[config.mk]
export PLATFORM = asap7
export DESIGN_NAME = ppg_mux_sampler
export DESIGN_NICKNAME = d
export VERILOG_FILES = /design/src/rtl/ppg_pkg.sv /design/src/rtl/ppg_chan_avg.sv /design/src/rtl/ppg_mux_sampler.sv
export SDC_FILE = /design/constraint.sdc
export NUM_CORES = 1
export LEC_CHECK = 0
export BUFFER_PORTS_ARGS = -buffer_cell BUFx4_ASAP7_75t_R
export CAP_MARGIN = 25
export CORE_MARGIN = 1
export CORE_UTILIZATION = 40
export CORNER = BC
export DETAILED_ROUTE_END_ITERATION = 10
export GPL_TIMING_DRIVEN = 1
export PLACE_DENSITY = 0.68
export SYNTH_ARGS = -nofsm -noshare
export SYNTH_HDL_FRONTEND = slang
export SYNTH_SLANG_ARGS = --single-unit
[constraint.sdc]
# times in ps, capacitances in fF
create_clock -name clk -period 440 [get_ports clk]
set_clock_uncertainty 5 [all_clocks]
set_input_delay 44 -clock clk [delete_from_list [all_inputs] [get_ports clk]]
set_output_delay 44 -clock clk [all_outputs]
set_load 1 [all_outputs]
[src/rtl/ppg_pkg.sv]
// Shared types and constants for the PPG LED multiplexer / ADC sampler.
package ppg_pkg;

    localparam int DC_W  = 7;
    localparam int PGA_W = 4;
    localparam int ADC_W = 8;

    localparam logic [DC_W-1:0]  DC_IDLE = 7'd64;
    localparam logic [ADC_W-1:0] CLIP_LO = 8'h00;
    localparam logic [ADC_W-1:0] CLIP_HI = 8'hFF;

    typedef enum logic [2:0] {
        ST_IDLE,
        ST_SETTLE_IR,
        ST_ACQ_IR,
        ST_SETTLE_RED,
        ST_ACQ_RED,
        ST_SETTLE_DARK,
        ST_ACQ_DARK,
        ST_PRESENT
    } ppg_state_e;

    function automatic logic [ADC_W-1:0] sat_sub(input logic [ADC_W-1:0] a,
                                                 input logic [ADC_W-1:0] b);
        return (a > b) ? a - b : '0;
    endfunction

endpackage

[src/rtl/ppg_chan_avg.sv]
// Per-phase ADC averager: accumulates 2^AVG_LOG2 accepted samples and tracks clipping.
module ppg_chan_avg
    import ppg_pkg::*;
#(
    parameter int AVG_LOG2 = 2
) (
    input  logic             clk,
    input  logic             rst_n,
    input  logic             clear,
    input  logic             acq,
    input  logic             clip_en,
    input  logic [ADC_W-1:0] adc,
    input  logic             adc_valid,
    output logic             done,
    output logic [ADC_W-1:0] avg,
    output logic             clip
);

    localparam int ACC_W = ADC_W + AVG_LOG2;
    localparam int CNT_W = AVG_LOG2 + 1;
    localparam int N     = 1 << AVG_LOG2;

    logic [ACC_W-1:0] acc_q;
    logic [ACC_W-1:0] sum;
    logic [CNT_W-1:0] cnt_q;
    logic             clip_q;
    logic             take;
    logic             hit;

    assign take = acq && adc_valid;
    assign hit  = take && clip_en && (adc == CLIP_LO || adc == CLIP_HI);
    assign sum  = acc_q + ACC_W'(adc);

    // The sample arriving with the final count is folded in combinationally,
    // so the caller stores avg on the same edge that done is seen.
    assign done = take && (cnt_q == CNT_W'(N - 1));
    assign avg  = sum[AVG_LOG2 +: ADC_W];
    assign clip = clip_q | hit;

    always_ff @(posedge clk) begin
        // NOTE: state registers use non-blocking assignments so every flop
        // samples pre-edge values regardless of statement order.
        if (!rst_n || clear) begin
            acc_q  <= '0;
            cnt_q  <= '0;
            clip_q <= 1'b0;
        end else if (take) begin
            acc_q  <= sum;
            cnt_q  <= cnt_q + 1'b1;
            clip_q <= clip_q | hit;
        end
    end

endmodule

[src/rtl/ppg_mux_sampler.sv]
// IR/RED LED time-multiplexer with settling, ADC averaging and a valid/ready pair output.
// Optional ambient (dark) subtraction phase is built when PPG_DARK_SUB_EN is defined.
module ppg_mux_sampler
    import ppg_pkg::*;
#(
    parameter int SETTLE_CYCLES = 16,
    parameter int AVG_LOG2      = 2,
    parameter int DARK_CYCLES   = 8
) (
    input  logic             clk,
    input  logic             rst_n,
    input  logic             run,
    input  logic [DC_W-1:0]  dc_ir,
    input  logic [DC_W-1:0]  dc_red,
    input  logic [PGA_W-1:0] pga_ir,
    input  logic [PGA_W-1:0] pga_red,
    input  logic [ADC_W-1:0] adc,
    input  logic             adc_valid,
    output logic             led_ir,
    output logic             led_red,
    output logic [DC_W-1:0]  dc_comp,
    output logic [PGA_W-1:0] pga_gain,
    output logic [ADC_W-1:0] ir_sample,
    output logic [ADC_W-1:0] red_sample,
    output logic             clip_ir,
    output logic             clip_red,
    output logic             sample_valid,
    input  logic             sample_ready
);

`ifdef PPG_DARK_SUB_EN
    localparam bit DARK_EN = 1'b1;
`else
    localparam bit DARK_EN = 1'b0;
`endif

    localparam int CNT_W = 16;

    ppg_state_e       state_q, state_d;
    logic [CNT_W-1:0] settle_cnt;
    logic             settling;
    logic             settle_done;

    logic [DC_W-1:0]  dc_ir_q, dc_red_q;
    logic [PGA_W-1:0] pga_ir_q, pga_red_q;
    logic [ADC_W-1:0] ir_avg_q, red_avg_q;
    logic             clip_ir_q, clip_red_q;

    logic             acq;
    logic             clip_en;
    logic             chan_done;
    logic [ADC_W-1:0] chan_avg;
    logic             chan_clip;

    assign settling = (state_q == ST_SETTLE_IR) || (state_q == ST_SETTLE_RED) ||
                      (state_q == ST_SETTLE_DARK);
    assign settle_done = (state_q == ST_SETTLE_DARK) ? (settle_cnt == CNT_W'(DARK_CYCLES - 1))
                                                     : (settle_cnt == CNT_W'(SETTLE_CYCLES - 1));
    assign acq     = (state_q == ST_ACQ_IR) || (state_q == ST_ACQ_RED) || (state_q == ST_ACQ_DARK);
    assign clip_en = (state_q != ST_ACQ_DARK);

    ppg_chan_avg #(.AVG_LOG2(AVG_LOG2)) u_chan_avg (
        .clk       (clk),
        .rst_n     (rst_n),
        .clear     (!acq || !run),
        .acq       (acq),
        .clip_en   (clip_en),
        .adc       (adc),
        .adc_valid (adc_valid),
        .done      (chan_done),
        .avg       (chan_avg),
        .clip      (chan_clip)
    );

    always_ff @(posedge clk) begin
        if (!rst_n) state_q <= ST_IDLE;
        else        state_q <= state_d;
    end

    always_comb begin
        // NOTE: every output gets a default first so no path leaves a latch.
        state_d      = state_q;
        led_ir       = 1'b0;
        led_red      = 1'b0;
        dc_comp      = DC_IDLE;
        pga_gain     = '0;
        sample_valid = 1'b0;
        if (state_q != ST_IDLE && !run) begin
            state_d = ST_IDLE;
        end else begin
            case (state_q)
                ST_IDLE: if (run) state_d = ST_SETTLE_IR;
                ST_SETTLE_IR: begin
                    led_ir   = 1'b1;
                    dc_comp  = dc_ir_q;
                    pga_gain = pga_ir_q;
                    if (settle_done) state_d = ST_ACQ_IR;
                end
                ST_ACQ_IR: begin
                    led_ir   = 1'b1;
                    dc_comp  = dc_ir_q;
                    pga_gain = pga_ir_q;
                    if (chan_done) state_d = ST_SETTLE_RED;
                end
                ST_SETTLE_RED: begin
                    led_red  = 1'b1;
                    dc_comp  = dc_red_q;
                    pga_gain = pga_red_q;
                    if (settle_done) state_d = ST_ACQ_RED;
                end
                ST_ACQ_RED: begin
                    led_red  = 1'b1;
                    dc_comp  = dc_red_q;
                    pga_gain = pga_red_q;
                    if (chan_done) state_d = DARK_EN ? ST_SETTLE_DARK : ST_PRESENT;
                end
                ST_SETTLE_DARK: begin
                    dc_comp  = dc_ir_q;
                    pga_gain = pga_ir_q;
                    if (settle_done) state_d = ST_ACQ_DARK;
                end
                ST_ACQ_DARK: begin
                    dc_comp  = dc_ir_q;
                    pga_gain = pga_ir_q;
                    if (chan_done) state_d = ST_PRESENT;
                end
                ST_PRESENT: begin
                    sample_valid = 1'b1;
                    if (sample_ready) state_d = ST_SETTLE_IR;
                end
                default: state_d = ST_IDLE;
            endcase
        end
    end

    always_ff @(posedge clk) begin
        if (!rst_n || !settling || settle_done || !run) settle_cnt <= '0;
        else                                             settle_cnt <= settle_cnt + 1'b1;
    end

    always_ff @(posedge clk) begin
        if (!rst_n) begin
            dc_ir_q    <= '0;
            dc_red_q   <= '0;
            pga_ir_q   <= '0;
            pga_red_q  <= '0;
            ir_avg_q   <= '0;
            red_avg_q  <= '0;
            clip_ir_q  <= 1'b0;
            clip_red_q <= 1'b0;
            ir_sample  <= '0;
            red_sample <= '0;
            clip_ir    <= 1'b0;
            clip_red   <= 1'b0;
        end else if (!run) begin
            clip_ir_q  <= 1'b0;
            clip_red_q <= 1'b0;
        end else begin
            case (state_q)
                ST_IDLE: begin
                    dc_ir_q   <= dc_ir;
                    dc_red_q  <= dc_red;
                    pga_ir_q  <= pga_ir;
                    pga_red_q <= pga_red;
                end
                ST_ACQ_IR: if (chan_done) begin
                    ir_avg_q  <= chan_avg;
                    clip_ir_q <= chan_clip;
                end
                ST_ACQ_RED: if (chan_done) begin
                    red_avg_q  <= chan_avg;
                    clip_red_q <= chan_clip;
                    if (!DARK_EN) begin
                        ir_sample  <= ir_avg_q;
                        red_sample <= chan_avg;
                        clip_ir    <= clip_ir_q;
                        clip_red   <= chan_clip;
                    end
                end
                ST_ACQ_DARK: if (chan_done) begin
                    ir_sample  <= sat_sub(ir_avg_q, chan_avg);
                    red_sample <= sat_sub(red_avg_q, chan_avg);
                    clip_ir    <= clip_ir_q;
                    clip_red   <= clip_red_q;
                end
                ST_PRESENT: if (sample_ready) begin
                    clip_ir_q  <= 1'b0;
                    clip_red_q <= 1'b0;
                end
                default: ;
            endcase
        end
    end

endmodule

Word level (Yosys, flattened, before mapping)
Cells that the tools add are included.
Widths: inputs -> output; s select.
- bits of input ports: 35
- output and inout port bits: 32
- latch bits: 0
- RAM bits: 0
- bits in read-only memories: 0
- logic and storage cells: 119
- memories kept: 0
- register bits after elaboration: 91
- $lt $le $gt $ge: 2
- divide/modulo/power cells: 0
- add/subtract/negate cells: 5
- eq/ne operators: 21
- $mul: 0
- shift operators: 0
- reductions and logical operators: 39
- bitwise gates (word level): 2
- multiplexer cells: 33
- operators with widths (kind ; count):
    $mux 8 ; 6
    $pmux 8 s2 ; 2
    $mux 3 ; 7
    $pmux 3 s7 ; 1
    $add 16x1->16 const B ; 1
    $eq 16x3->1 const B ; 1
    $eq 16x4->1 const B ; 1
    $gt 8x8->1 ; 2
    $ne 2x2->1 const B ; 8
    $sub 8x8->8 ; 2
    $reduce_and 3->1 ; 5
    $pmux 7 s2 ; 1
    $eq 3x3->1 const B ; 4
    $add 10x8->10 ; 1
    $logic_or 1x1->1 ; 10
    $mux 1 ; 10
    $eq 3x2->1 const B ; 3
    $eq 8x8->1 const B ; 1
    $logic_not 8->1 ; 1
    $pmux 4 s2 ; 1
    $reduce_or 2->1 ; 4
    $mux 7 ; 1
    $reduce_and 7->1 ; 1
    $pmux 1 s2 ; 3
    15 further kinds ; 25

Depth between registers and ports, before layout
Gate-level depths: netlist of run 1.
- depth after elaboration: 9
- mapped depth: 15
- mapped depth without buffers: 15

Modules after synthesis
From an unflattened synthesis of run 1, not the netlist that was laid out.
- cell total of the unflattened synthesis: 633
- area total of the unflattened synthesis: 82.260 um^2
- modules (own cells, without submodules) (module ; cells an instance ; area an instance (um^2) ; sequential area each (um^2) ; instances):
    ppg_mux_sampler ; 486 ; 64.225 ; 22.453 ; 1
    ppg_chan_avg ; 147 ; 18.035 ; 4.082 ; 1

Worst setup path before layout of run 1
No wires, ideal clock.
- kind: register to register
- start: register u_chan_avg.acc_q[0]
- end: register ir_sample[7]
- buffers on the path: 0
- arrival: 334.5 ps
- period minus slack after synthesis: 354.5 ps
- slack: 85.5 ps
- required time: 420.0 ps
- setup time: 15.0 ps
- cell stages (with the launch flop): 15
- cells stage by stage: DFFHQNx1 -> INVx1 -> AND2x2 -> FAx1 -> XNOR2x2 -> XNOR2x2 -> AND2x2 -> INVx1 -> FAx1 -> MAJx2 -> AO221x1 -> AO222x2 -> NAND2x1 -> OA211x2 -> OA21x2
- longest elaborated chain between the ends: 5
- elaborated cells between the ends (all ways): 6
- those cells by class: add/sub (2); order compare (1); mux (3)
- RTL lines (item ; line ; RTL):
    from (decl) ; ppg_chan_avg.sv:23 ; logic [ACC_W-1:0] acc_q;
    from (signal assigned) ; ppg_chan_avg.sv:48 ; acc_q <= sum;
    $add 10x8->10 * ; ppg_chan_avg.sv:32 ; assign sum = acc_q + ACC_W'(adc);
    $sub 8x8->8 / $gt 8x8->1 (equally long branches) ; ppg_pkg.sv:25 ; return (a > b) ? a - b : '0;
    $mux 8 * ; ppg_pkg.sv:25 ;
    $mux 8 * ; ppg_mux_sampler.sv:180 ; ST_ACQ_DARK: if (chan_done) begin
    $pmux 8 s2 * ; ppg_mux_sampler.sv:159 ; case (state_q)
    to (signal assigned) ; ppg_mux_sampler.sv:174 ; ir_sample <= ir_avg_q;
    to (signal assigned) ; ppg_mux_sampler.sv:181 ; ir_sample <= sat_sub(ir_avg_q, chan_avg);
    to (decl) ; ppg_mux_sampler.sv:23 ; output logic [ADC_W-1:0] ir_sample,
Mark *: on every way between the ends. The rest lies on a longest branch, timed or not. The select of a mux whose other input is x is not followed.
A chain may end at the register's enable or synchronous reset.

Worst setup path after layout of run 1
- start: register u_chan_avg.acc_q[2]
- end: register red_sample[7]
- longest elaborated chain between the ends: 5
- elaborated cells between the ends (all ways): 7
- those cells by class: add/sub (2); order compare (1); mux (4)
- RTL lines (item ; line ; RTL):
    $add 10x8->10 * ; ppg_chan_avg.sv:32 ;
    $sub 8x8->8 / $gt 8x8->1 (equally long branches) ; ppg_pkg.sv:25 ;
    $mux 8 ; ppg_pkg.sv:25 ;
    $mux 8 ; ppg_mux_sampler.sv:180 ;
    $pmux 8 s2 * ; ppg_mux_sampler.sv:159 ;
    to (signal assigned) ; ppg_mux_sampler.sv:175 ; red_sample <= chan_avg;
    to (signal assigned) ; ppg_mux_sampler.sv:182 ; red_sample <= sat_sub(red_avg_q, chan_avg);
    to (decl) ; ppg_mux_sampler.sv:24 ; output logic [ADC_W-1:0] red_sample,
Marks and branches as above.

==> impl_metrics.env, run 1 <==
export IMPL_max_stage_delay_ps=52
export IMPL_grt_pass1_vias=5362
export IMPL_synthDominantCellAreaShare_pct=32.7
export IMPL_post_dp_hpwl_um=1160
export IMPL_p_total_w=0.000658
export IMPL_crit_slowest_cell="DFFHQNx1"
export IMPL_reg2reg_setup_slack_ps=67
export IMPL_p_per_area_mw_per_mm2=7210
export IMPL_syn_nets=674
export IMPL_leakage_nw=63.9
export IMPL_wl_m2_um=651
export IMPL_drtIter0Drc=155
export IMPL_vdd_ir_drop_max_uv=1670
export IMPL_root_buffer="BUFx4"
export IMPL_coreArea_sq_um=199
export IMPL_clock_path_buffers=2
export IMPL_cts_max_level=3
export IMPL_hp_class="in -> reg"
export IMPL_gp_congestion=0.558
export IMPL_post_route_period_util_pct=84.7
export IMPL_rows=52
export IMPL_die_width_um=16.2
export IMPL_drt_antenna_violating_nets=0
export IMPL_slew_headroom_pct=68.4
export IMPL_path_max_fanout=7
export IMPL_min_period_ps=373
export IMPL_cp_depth=13
export IMPL_tns_ps=0
export IMPL_yosys_area_top_type="DFFHQNx1"
export IMPL_synth_distinct_cells=44
export IMPL_path_clk_slew_ps=24
export IMPL_grt_start_max_net_pins=64
export IMPL_finalMaxSlewViolations=0
export IMPL_maxCapViolCount=0
export IMPL_rsz0062_at_grt="no"
export IMPL_drt_wirelength_per_cell_um=1.99
export IMPL_totalWireLength_um=1570
export IMPL_hold_violations=0
export IMPL_cp_required_ps=478
export IMPL_m4_length_um=100
export IMPL_syn_to_final_growth_pct=12.4
export IMPL_dieArea_sq_um=264
export IMPL_critPathTopFamily="adder cells"
export IMPL_synth_seq_cells=91
export IMPL_cp_start_kind="flip-flop"
export IMPL_criticalPathCategory="reg -> reg"
export IMPL_fin_nets=718
export IMPL_ys_top_cells_by_area="DFFHQNx1 33%, OA211x2 8.6%, NAND2x1 6.7%"
export IMPL_via_per_inst=7.33
export IMPL_holdBufCountCts=0
export IMPL_place_area_sq_um=88.6
export IMPL_layout_drive_gt1_share_pct=44.8
export IMPL_cts_resized=0
export IMPL_postCtsSetupRepairBufs=0
export IMPL_track_usage_pct=7.25
export IMPL_syn_avg_cell_area_sq_um=0.128
export IMPL_grt_overflow=0
export IMPL_worst_slew_pin_slew_ps=101
export IMPL_setup_viol=0
export IMPL_worst_slack_ps=67.2
export IMPL_m3_length_um=766
export IMPL_cts_buffers=9
export IMPL_drc=0
export IMPL_r2r_cells=13
export IMPL_grt_pass1_wl_um=2520
export IMPL_numClockSinks=91
export IMPL_arrival_ps=411
export IMPL_path_cells="INVx2, AO222x2, AND3x1, XOR2x2, INVx1, FAx1, FAx1, INVx1, MAJx2, OA222x2, OR3x1, AND5x1, OA21x2"
export IMPL_fillers=1015
export IMPL_path_buf_inv=3
export IMPL_pre_cts_ws_ps=54.0
export IMPL_startpoint="u_chan_avg.acc_q[2]$_SDFFE_PP0P_"
export IMPL_timing_rr_end="red_sample[7]$_SDFFE_PN0P_"
export IMPL_max_freq_mhz=2680
export IMPL_synth_cell_area_sq_um=81.2
export IMPL_ys_async_sr_fraction_pct=0
export IMPL_synthesis_instances=634
export IMPL_fin_hold_ws_ps=8.92
export IMPL_synth_warnings=1
export IMPL_ioPinCount=67
export IMPL_rr_startpoint="u_chan_avg.acc_q[2]$_SDFFE_PP0P_"
export IMPL_synth_flop_cell="DFFHQNx1"
export IMPL_yosysSeqAreaShare_pct=32.7
export IMPL_status="finished clean"
export IMPL_start_util_pct=40.7
export IMPL_tritoncts="done"
export IMPL_design_area_sq_um=91.3
export IMPL_portBuffers=66
export IMPL_fp_dieH_um=16.2
export IMPL_diodes=0
export IMPL_clkLatencyLatePin_ps=51
export IMPL_firstDrtPassIters=4
export IMPL_cp_endpoint="red_sample[7]$_SDFFE_PN0P_"
export IMPL_end_kind="flip-flop"
export IMPL_dr_total_vias=5771
[kinds of logic (layout without fill, tap and decap cells)]
kind of cell               Yosys count  after routing  synth area share (%)
xor gates and xnor gates            40             40                  7.95
adders and majority gates           14             14                  2.71
buffers and inverters              101            150                  7.07
and+or+nand+nor                    187            187                  21.2
AOI/OAI and AO/OA                  201            201                  28.4
DFF                                 91             91                  32.7
[cell type report]
cell class                 count  area [sq um]  share of cell area [%]
multi-input combinational    442          48.9                    53.6
sequential                    91          26.5                    29.1
timing repair buffer          72          7.38                    8.08
tap                          104          3.03                    3.32
inverter                      62          2.74                    3.00
clock buffer                  11          1.47                    1.61
clock inverter                 5          1.22                    1.34
[state kept, by name, indices dropped and copies added, names as in the netlist, 3 cells and up]
register,count
dc_ir_q,7
dc_red_q,7
ir_avg_q,8
ir_sample,8
pga_ir_q,4
pga_red_q,4
red_avg_q,8
red_sample,8
settle_cnt,16
state_q,3
u_chan_avg.acc_q,10
u_chan_avg.cnt_q,3
[placed cells by master (no fill, tap or decap), types with 3 or more instances in the layout]
| cell | netlist | routed |
|---|---|---|
| OAI22x1 | 12 | 12 |
| XOR2x2 | 13 | 13 |
| BUFx3 | 3 | 5 |
| DFFHQNx1 | 91 | 91 |
| AO21x1 | 37 | 37 |
| OR2x2 | 15 | 15 |
| NOR2x1 | 10 | 10 |
| AO22x1 | 4 | 4 |
| XNOR2x1 | 3 | 3 |
| AND4x1 | 16 | 16 |
| XNOR2x2 | 24 | 24 |
| MAJx2 | 9 | 9 |
| AO32x1 | 6 | 6 |
| INVx1 | 60 | 60 |
| OAI21x1 | 11 | 11 |
| AOI21x1 | 4 | 4 |
| AND2x2 | 27 | 27 |
| NAND2x1 | 62 | 62 |
| OR3x2 | 3 | 3 |
| OR3x1 | 16 | 16 |
| AND5x1 | 4 | 4 |
| OA21x2 | 52 | 52 |
| AND3x1 | 23 | 23 |
| OR4x1 | 4 | 4 |
| OA211x2 | 60 | 60 |
| FAx1 | 5 | 5 |
| BUFx4 | 0 | 75 |
[cell usage after synthesis (all sizes together), types with 10 or more instances]
cell and instances:
DFFHQN 91, INV 62, NAND2 62, OA211 60
OA21 52, BUF 39, AO21 37, AND2 28
XNOR2 27, AND3 24, OR3 19, AND4 16
OR2 16, XOR2 13, OAI22 12, OAI21 11
NOR2 10
[routing by layer]
layer | vias up | GRT usage [%] | share of wire, %
M7 | - | 0 | 0
M2 | 3180 | 16.5 | 41
M3 | 231 | 14.4 | 49
M4 | 57 | 1.90 | 6.4
M1 | 2303 | - | -
M5 | 0 | 2.36 | 3.3
M6 | 0 | 0 | 0
[how the worst min path moves through the flow]
stage / start / to / slack, ps / depth (start not counted)
after floorplan: u_chan_avg.acc_q[0]$_SDFFE_PP0P_ / u_chan_avg.acc_q[0]$_SDFFE_PP0P_ / 33 / 1
after global placement: u_chan_avg.acc_q[0]$_SDFFE_PP0P_ / u_chan_avg.acc_q[0]$_SDFFE_PP0P_ / 34 / 1
after detailed placement: u_chan_avg.acc_q[0]$_SDFFE_PP0P_ / u_chan_avg.acc_q[0]$_SDFFE_PP0P_ / 36 / 1
after CTS: adc_valid / u_chan_avg.acc_q[0]$_SDFFE_PP0P_ / 9 / 2
after global routing: dc_red[5] / dc_red_q[5]$_SDFFE_PN0P_ / 8 / 2
final: adc_valid / u_chan_avg.acc_q[0]$_SDFFE_PP0P_ / 9 / 2
[through the flow]
| step | util, % | cells |
|---|---|---|
| after floorplan | - | 634 |
| after global placement | 44.3 | 770 |
| after detailed placement | 44.4 | 771 |
| after CTS | 45.8 | 787 |
| after global routing | 45.8 | 787 |
| final | 45.8 | 787 |
[power breakdown]
| part | internal, W | switching (W) | total, W |
|---|---|---|---|
| Clock | 0.0000965 | 0.000126 | 0.000222 |
| Combinational | 0.0000526 | 0.0000528 | 0.000105 |
| Sequential | 0.000323 | 0.00000805 | 0.000331 |
Note: power is estimated with default switching activity, not from simulation.
==> run 2: changes to the inputs <==
Clock period 440 ps to 345 ps, I/O delays scaled along.
==> run 2 against run 1 <==
Effect of this change: the flow now finishes with violations (negative setup slack); design area grew 3.0%; maximum frequency increased by 6.9%; clock-buffer cell count rose by 1; register-to-register slack got worse by 71 ps; critical endpoint is now ir_sample[3]$_SDFFE_PN0P_.
==> impl_metrics.env, run 2 (synthesis gave the netlist of run 1 again) <==
export IMPL_grt_start_max_net_pins=64
export IMPL_rr_startpoint="u_chan_avg.acc_q[0]$_SDFFE_PP0P_"
export IMPL_timing_rr_end="ir_sample[3]$_SDFFE_PN0P_"
export IMPL_firstDrtPassIters=4
export IMPL_layout_drive_gt1_share_pct=48.1
export IMPL_maxCapViolCount=0
export IMPL_m3_length_um=782
export IMPL_path_clk_slew_ps=23
export IMPL_leakage_nw=67.1
export IMPL_grt_pass1_vias=5484
export IMPL_largest_reg_flops=16
export IMPL_path_max_fanout=8
export IMPL_grt_pass1_wl_um=2620
export IMPL_clock_path_buffers=2
export IMPL_status="finished, violations left"
export IMPL_m4_length_um=110
export IMPL_cts_max_level=3
export IMPL_cts_buffers=9
export IMPL_final_cell_mix="91 x DFFHQNx1, 75 x BUFx4, 60 x NAND2x1, 60 x OA211x2, 58 x INVx1"
export IMPL_cp_endpoint="ir_sample[3]$_SDFFE_PN0P_"
export IMPL_fin_nets=753
export IMPL_ioPinCount=67
export IMPL_cp_required_ps=382
export IMPL_totalWireLength_um=1610
export IMPL_p_per_area_mw_per_mm2=8970
export IMPL_tritoncts="done"
export IMPL_coreArea_sq_um=199
export IMPL_reg2reg_setup_slack_ps=-4
export IMPL_vdd_ir_drop_max_uv=3020
export IMPL_fp_dieH_um=16.2
export IMPL_reg_top3="settle_cnt (16), u_chan_avg.acc_q (10)"
export IMPL_worst_slew_pin_slew_ps=106
export IMPL_setup_viol=11
export IMPL_postLayoutCoreUtil_pct=47.1
export IMPL_clkLatencyLatePin_ps=51
export IMPL_r2r_cells=14
export IMPL_numClockSinks=91
export IMPL_startpoint="u_chan_avg.acc_q[0]$_SDFFE_PP0P_"
export IMPL_arrival_ps=386
export IMPL_portBuffers=66
export IMPL_rsz0062_at_grt="yes"
export IMPL_hold_violations=0
export IMPL_min_period_ps=349
export IMPL_drtIter0Drc=221
export IMPL_layout_commonest_cell="DFFHQNx1"
export IMPL_gp_congestion=0.560
export IMPL_max_freq_mhz=2870
export IMPL_drt_antenna_violating_nets=0
export IMPL_largest_register="settle_cnt"
export IMPL_start_util_pct=40.7
export IMPL_finalMaxSlewViolations=0
export IMPL_criticalPathCategory="reg -> reg"
export IMPL_drc=0
export IMPL_end_kind="flip-flop"
export IMPL_die_width_um=16.2
export IMPL_wl_m2_um=653
export IMPL_place_area_sq_um=90.9
export IMPL_design_area_sq_um=94.0
export IMPL_syn_to_final_growth_pct=15.8
export IMPL_cts_resized=0
export IMPL_via_per_inst=7.24
export IMPL_violations="negative setup slack"
export IMPL_cp_start_kind="flip-flop"
export IMPL_dr_total_vias=5951
export IMPL_diodes=0
export IMPL_post_route_period_util_pct=101
export IMPL_worst_slack_ps=-3.78
export IMPL_drt_wirelength_per_cell_um=1.95
export IMPL_p_total_w=0.000843
export IMPL_slew_headroom_pct=66.8
export IMPL_dieArea_sq_um=264
export IMPL_root_buffer="BUFx4"
export IMPL_hp_class="in -> reg"
export IMPL_post_dp_hpwl_um=1200
export IMPL_track_usage_pct=7.46
export IMPL_rows=52
export IMPL_grt_overflow=0
## run 2: layout make-up
class,instances,area (sq um)
Inverter,62,2.78
Sequential cell,91,26.5
Timing Repair Buffer,107,10.3
Clock buffer,12,1.59
Multi-Input combinational cell,442,49.1
Fill cell,999,105
Tap cell,104,3.03
Clock inverter,4,0.656
## run 2: metal layers
layer,global-route usage [%],up-vias,part of all wire [%]
M5,2.67,0,3.7
M1,-,2374,-
M3,14.7,249,49
M4,1.73,55,6.8
M7,0,-,0
M2,17.2,3273,41
M6,0,0,0
## run 2: worst min path at each step
| stage | startpoint | end | slack [ps] | depth (start not counted) |
|---|---|---|---|---|
| CTS | dc_ir[1] | dc_ir_q[1]$_SDFFE_PN0P_ | 1 | 2 |
| finish | dc_red[1] | dc_red_q[1]$_SDFFE_PN0P_ | 2 | 2 |
| detailed placement | settle_cnt[2]$_SDFF_PP0_ | settle_cnt[2]$_SDFF_PP0_ | 41 | 2 |
| global route | dc_red[1] | dc_red_q[1]$_SDFFE_PN0P_ | 0.2 | 2 |
| floorplan | u_chan_avg.acc_q[0]$_SDFFE_PP0P_ | u_chan_avg.acc_q[0]$_SDFFE_PP0P_ | 33 | 1 |
| global placement | settle_cnt[2]$_SDFF_PP0_ | settle_cnt[2]$_SDFF_PP0_ | 40 | 2 |
## run 2: power breakdown
part | total, W | internal, W | switching, W
Combinational | 0.000143 | 0.0000736 | 0.0000691
Clock | 0.000278 | 0.000126 | 0.000152
Sequential | 0.000422 | 0.000412 | 0.0000107
Total | 0.000843 | 0.000611 | 0.000232
## run 2: worst max-delay path, stage by stage, from the launching register on
cell      delay (ps)
DFFHQNx1          42
INVx1              9
AND2x2            17
FAx1              25
XNOR2x2           27
XNOR2x2           33
AND2x4            20
INVx3              6
FAx1              22
MAJx2             27
AO221x1           22
AO222x2           34
NAND2x2           13
AO32x1            20
OA21x2            16
## run 2: through the flow
stage | cells | setup TNS [ps] | hold slack [ps] | setup WS (ps)
2_1_floorplan | 634 | -6.35 | 32.7 | -2.18
3_3_place_gp | 793 | -94.7 | 40.1 | -9.77
3_5_place_dp | 794 | -135 | 41.0 | -12.0
4_1_cts | 811 | -25.3 | 0.989 | -3.30
5_1_grt | 822 | -185 | 0.230 | -14.5
6_report | 822 | -30.6 | 2.30 | -3.78
## run 2: timing repair
item,CTS,global route
setup buffers,1,0
pin swaps,7,4
setup endpoints to repair,11,16
hold endpoints to repair,0,11
gates cloned,0,0
hold buffers,0,11
==> run 3: changes to the inputs <==
Settings changed: CORE_UTILIZATION 40 to 64, PLACE_DENSITY 0.68 to 0.95.
Clock period 345 ps to 430 ps, I/O delays scaled along.
==> run 3 against run 2 <==
Effect of this change: the run now ends clean; global-route usage up 2.9 points; via count shrank 0.81%; register-to-register slack better by 59 ps; sequential power shrank 20%; clock power fell by 29%; utilization up 25 points; largest cell class unchanged.
==> impl_metrics.env, run 3 (synthesis gave the netlist of run 1 again) <==
export IMPL_postCtsSetupRepairBufs=0
export IMPL_wl_m2_um=528
export IMPL_rr_startpoint="u_chan_avg.acc_q[2]$_SDFFE_PP0P_"
export IMPL_gp_congestion=0.610
export IMPL_cp_start_kind="flip-flop"
export IMPL_layout_drive_gt1_share_pct=44.7
export IMPL_cts_max_level=3
export IMPL_layout_commonest_cell="DFFHQNx1"
export IMPL_fin_nets=717
export IMPL_coreArea_sq_um=124
export IMPL_totalWireLength_um=1480
export IMPL_drt_antenna_violating_nets=0
export IMPL_criticalPathCategory="reg -> reg"
export IMPL_die_width_um=13.3
export IMPL_worst_slack_ps=55.6
export IMPL_syn_to_final_growth_pct=10.3
export IMPL_status="finished clean"
export IMPL_m3_length_um=758
export IMPL_grt_pass1_vias=5562
export IMPL_vdd_ir_drop_max_uv=4930
export IMPL_ioPinCount=67
export IMPL_hold_violations=0
export IMPL_leakage_nw=63.2
export IMPL_max_stage_delay_ps=52
export IMPL_drt_wirelength_per_cell_um=1.94
export IMPL_hp_class="in -> reg"
export IMPL_cts_buffers=9
export IMPL_clock_path_buffers=2
export IMPL_reg_top3="settle_cnt (16), u_chan_avg.acc_q (10)"
export IMPL_reg2reg_setup_slack_ps=56
export IMPL_critPathTopFamily="adder cells"
export IMPL_dieArea_sq_um=176
export IMPL_drc=0
export IMPL_m4_length_um=149
export IMPL_root_buffer="BUFx4"
export IMPL_arrival_ps=410
export IMPL_grt_start_max_net_pins=64
export IMPL_setup_viol=0
export IMPL_largest_reg_flops=16
export IMPL_fp_dieH_um=13.3
export IMPL_final_cell_mix="91 x DFFHQNx1, 75 x BUFx4, 62 x NAND2x1"
export IMPL_tritoncts="done"
export IMPL_cts_resized=0
export IMPL_min_from="adc_valid"
export IMPL_start_util_pct=65.3
export IMPL_rows=41
export IMPL_whs_path_depth=2
export IMPL_largest_register="settle_cnt"
export IMPL_path_max_fanout=7
export IMPL_numClockSinks=91
export IMPL_via_per_inst=7.73
export IMPL_finalMaxSlewViolations=0
export IMPL_timing_rr_end="red_sample[7]$_SDFFE_PN0P_"
export IMPL_worst_slew_pin_slew_ps=151
export IMPL_slew_headroom_pct=52.8
export IMPL_cp_required_ps=466
export IMPL_maxCapViolCount=0
export IMPL_drtIter0Drc=173
export IMPL_path_cells="INVx2, AO222x2, AND3x1, XOR2x2, INVx1, FAx1, FAx1, INVx1, MAJx2, OA222x2, OR3x1, AND5x1, OA21x2"
export IMPL_rsz0062_at_grt="no"
export IMPL_post_dp_hpwl_um=1090
export IMPL_pre_cts_ws_ps=45.4
export IMPL_crit_slowest_cell="DFFHQNx1"
export IMPL_path_clk_slew_ps=21
export IMPL_dr_total_vias=5903
export IMPL_firstDrtPassIters=4
export IMPL_clkLatencyLatePin_ps=49
export IMPL_portBuffers=66
export IMPL_path_buf_inv=3
export IMPL_tns_ps=0
export IMPL_r2r_cells=13
export IMPL_diodes=0
export IMPL_grt_overflow=0
export IMPL_end_kind="flip-flop"
export IMPL_hold_end="u_chan_avg.acc_q[0]$_SDFFE_PP0P_"
export IMPL_track_usage_pct=10.4
export IMPL_holdBufCountCts=0
export IMPL_post_route_period_util_pct=87.1
export IMPL_min_period_ps=374
export IMPL_grt_pass1_wl_um=2490
export IMPL_p_per_area_mw_per_mm2=7180
export IMPL_max_freq_mhz=2670
run 3: changes by cell type in the layout (fill, tap and decap cells not counted), sizes merged:
cell / change
BUF: -36
CKINVDC: -1
INV: +1
run 3: stage by stage:
step                      hold WS [ps]  cell area (sq um)  total power [W]  utilization, %  cells
after floorplan                   32.7               81.2         0.000438               -    634
after global routing              9.02               89.6         0.000658            72.0    764
after global placement            34.5               87.7         0.000456            70.5    747
final                             10.3               89.6         0.000643            72.0    764
after CTS                         8.80               89.6         0.000644            72.0    764
after detailed placement          34.0               87.8         0.000458            70.6    748
run 3: worst max path at each step:
stage,startpoint,to,slack [ps],depth (start not counted)
floorplan,u_chan_avg.acc_q[0]$_SDFFE_PP0P_,ir_sample[7]$_SDFFE_PN0P_,76,14
global placement,adc[0],ir_sample[7]$_SDFFE_PN0P_,50,14
detailed placement,adc[0],red_sample[7]$_SDFFE_PN0P_,45,13
CTS,u_chan_avg.acc_q[0]$_SDFFE_PP0P_,ir_sample[7]$_SDFFE_PN0P_,58,14
global route,u_chan_avg.acc_q[0]$_SDFFE_PP0P_,ir_sample[6]$_SDFFE_PN0P_,46,14
finish,u_chan_avg.acc_q[2]$_SDFFE_PP0P_,red_sample[7]$_SDFFE_PN0P_,56,13
run 3: worst reg2reg max path: stages, from the launching register on:
cell and delay [ps]:
DFFHQNx1 52, INVx2 13, AO222x2 34, AND3x1 21
XOR2x2 36, INVx1 22, FAx1 36, FAx1 21
INVx1 17, MAJx2 23, OA222x2 28, OR3x1 12
AND5x1 30, OA21x2 17
run 3: routing by layer:
layer / vias up / GRT usage, % / part of all wire [%]
M7: - / 0 / 0
M3: 370 / 21.7 / 51
M1: 2303 / - / -
M5: 0 / 2.84 / 3.1
M6: 0 / 0 / 0
M2: 3174 / 23.2 / 36
M4: 56 / 2.92 / 10
run 3: area by class of cell:
class	count	area [sq um]
Clock buffer	12	1.34
Clock inverter	4	0.394
Fill cell	595	34.8
Inverter	62	2.74
Multi-Input combinational cell	442	48.9
Sequential cell	91	26.5
Tap cell	82	2.39
Timing Repair Buffer	71	7.23
run 3: power breakdown:
group          switching [W]  total, W  internal (W)
Combinational      0.0000535  0.000107     0.0000538
Clock               0.000115  0.000197     0.0000816
Sequential        0.00000851  0.000339      0.000330
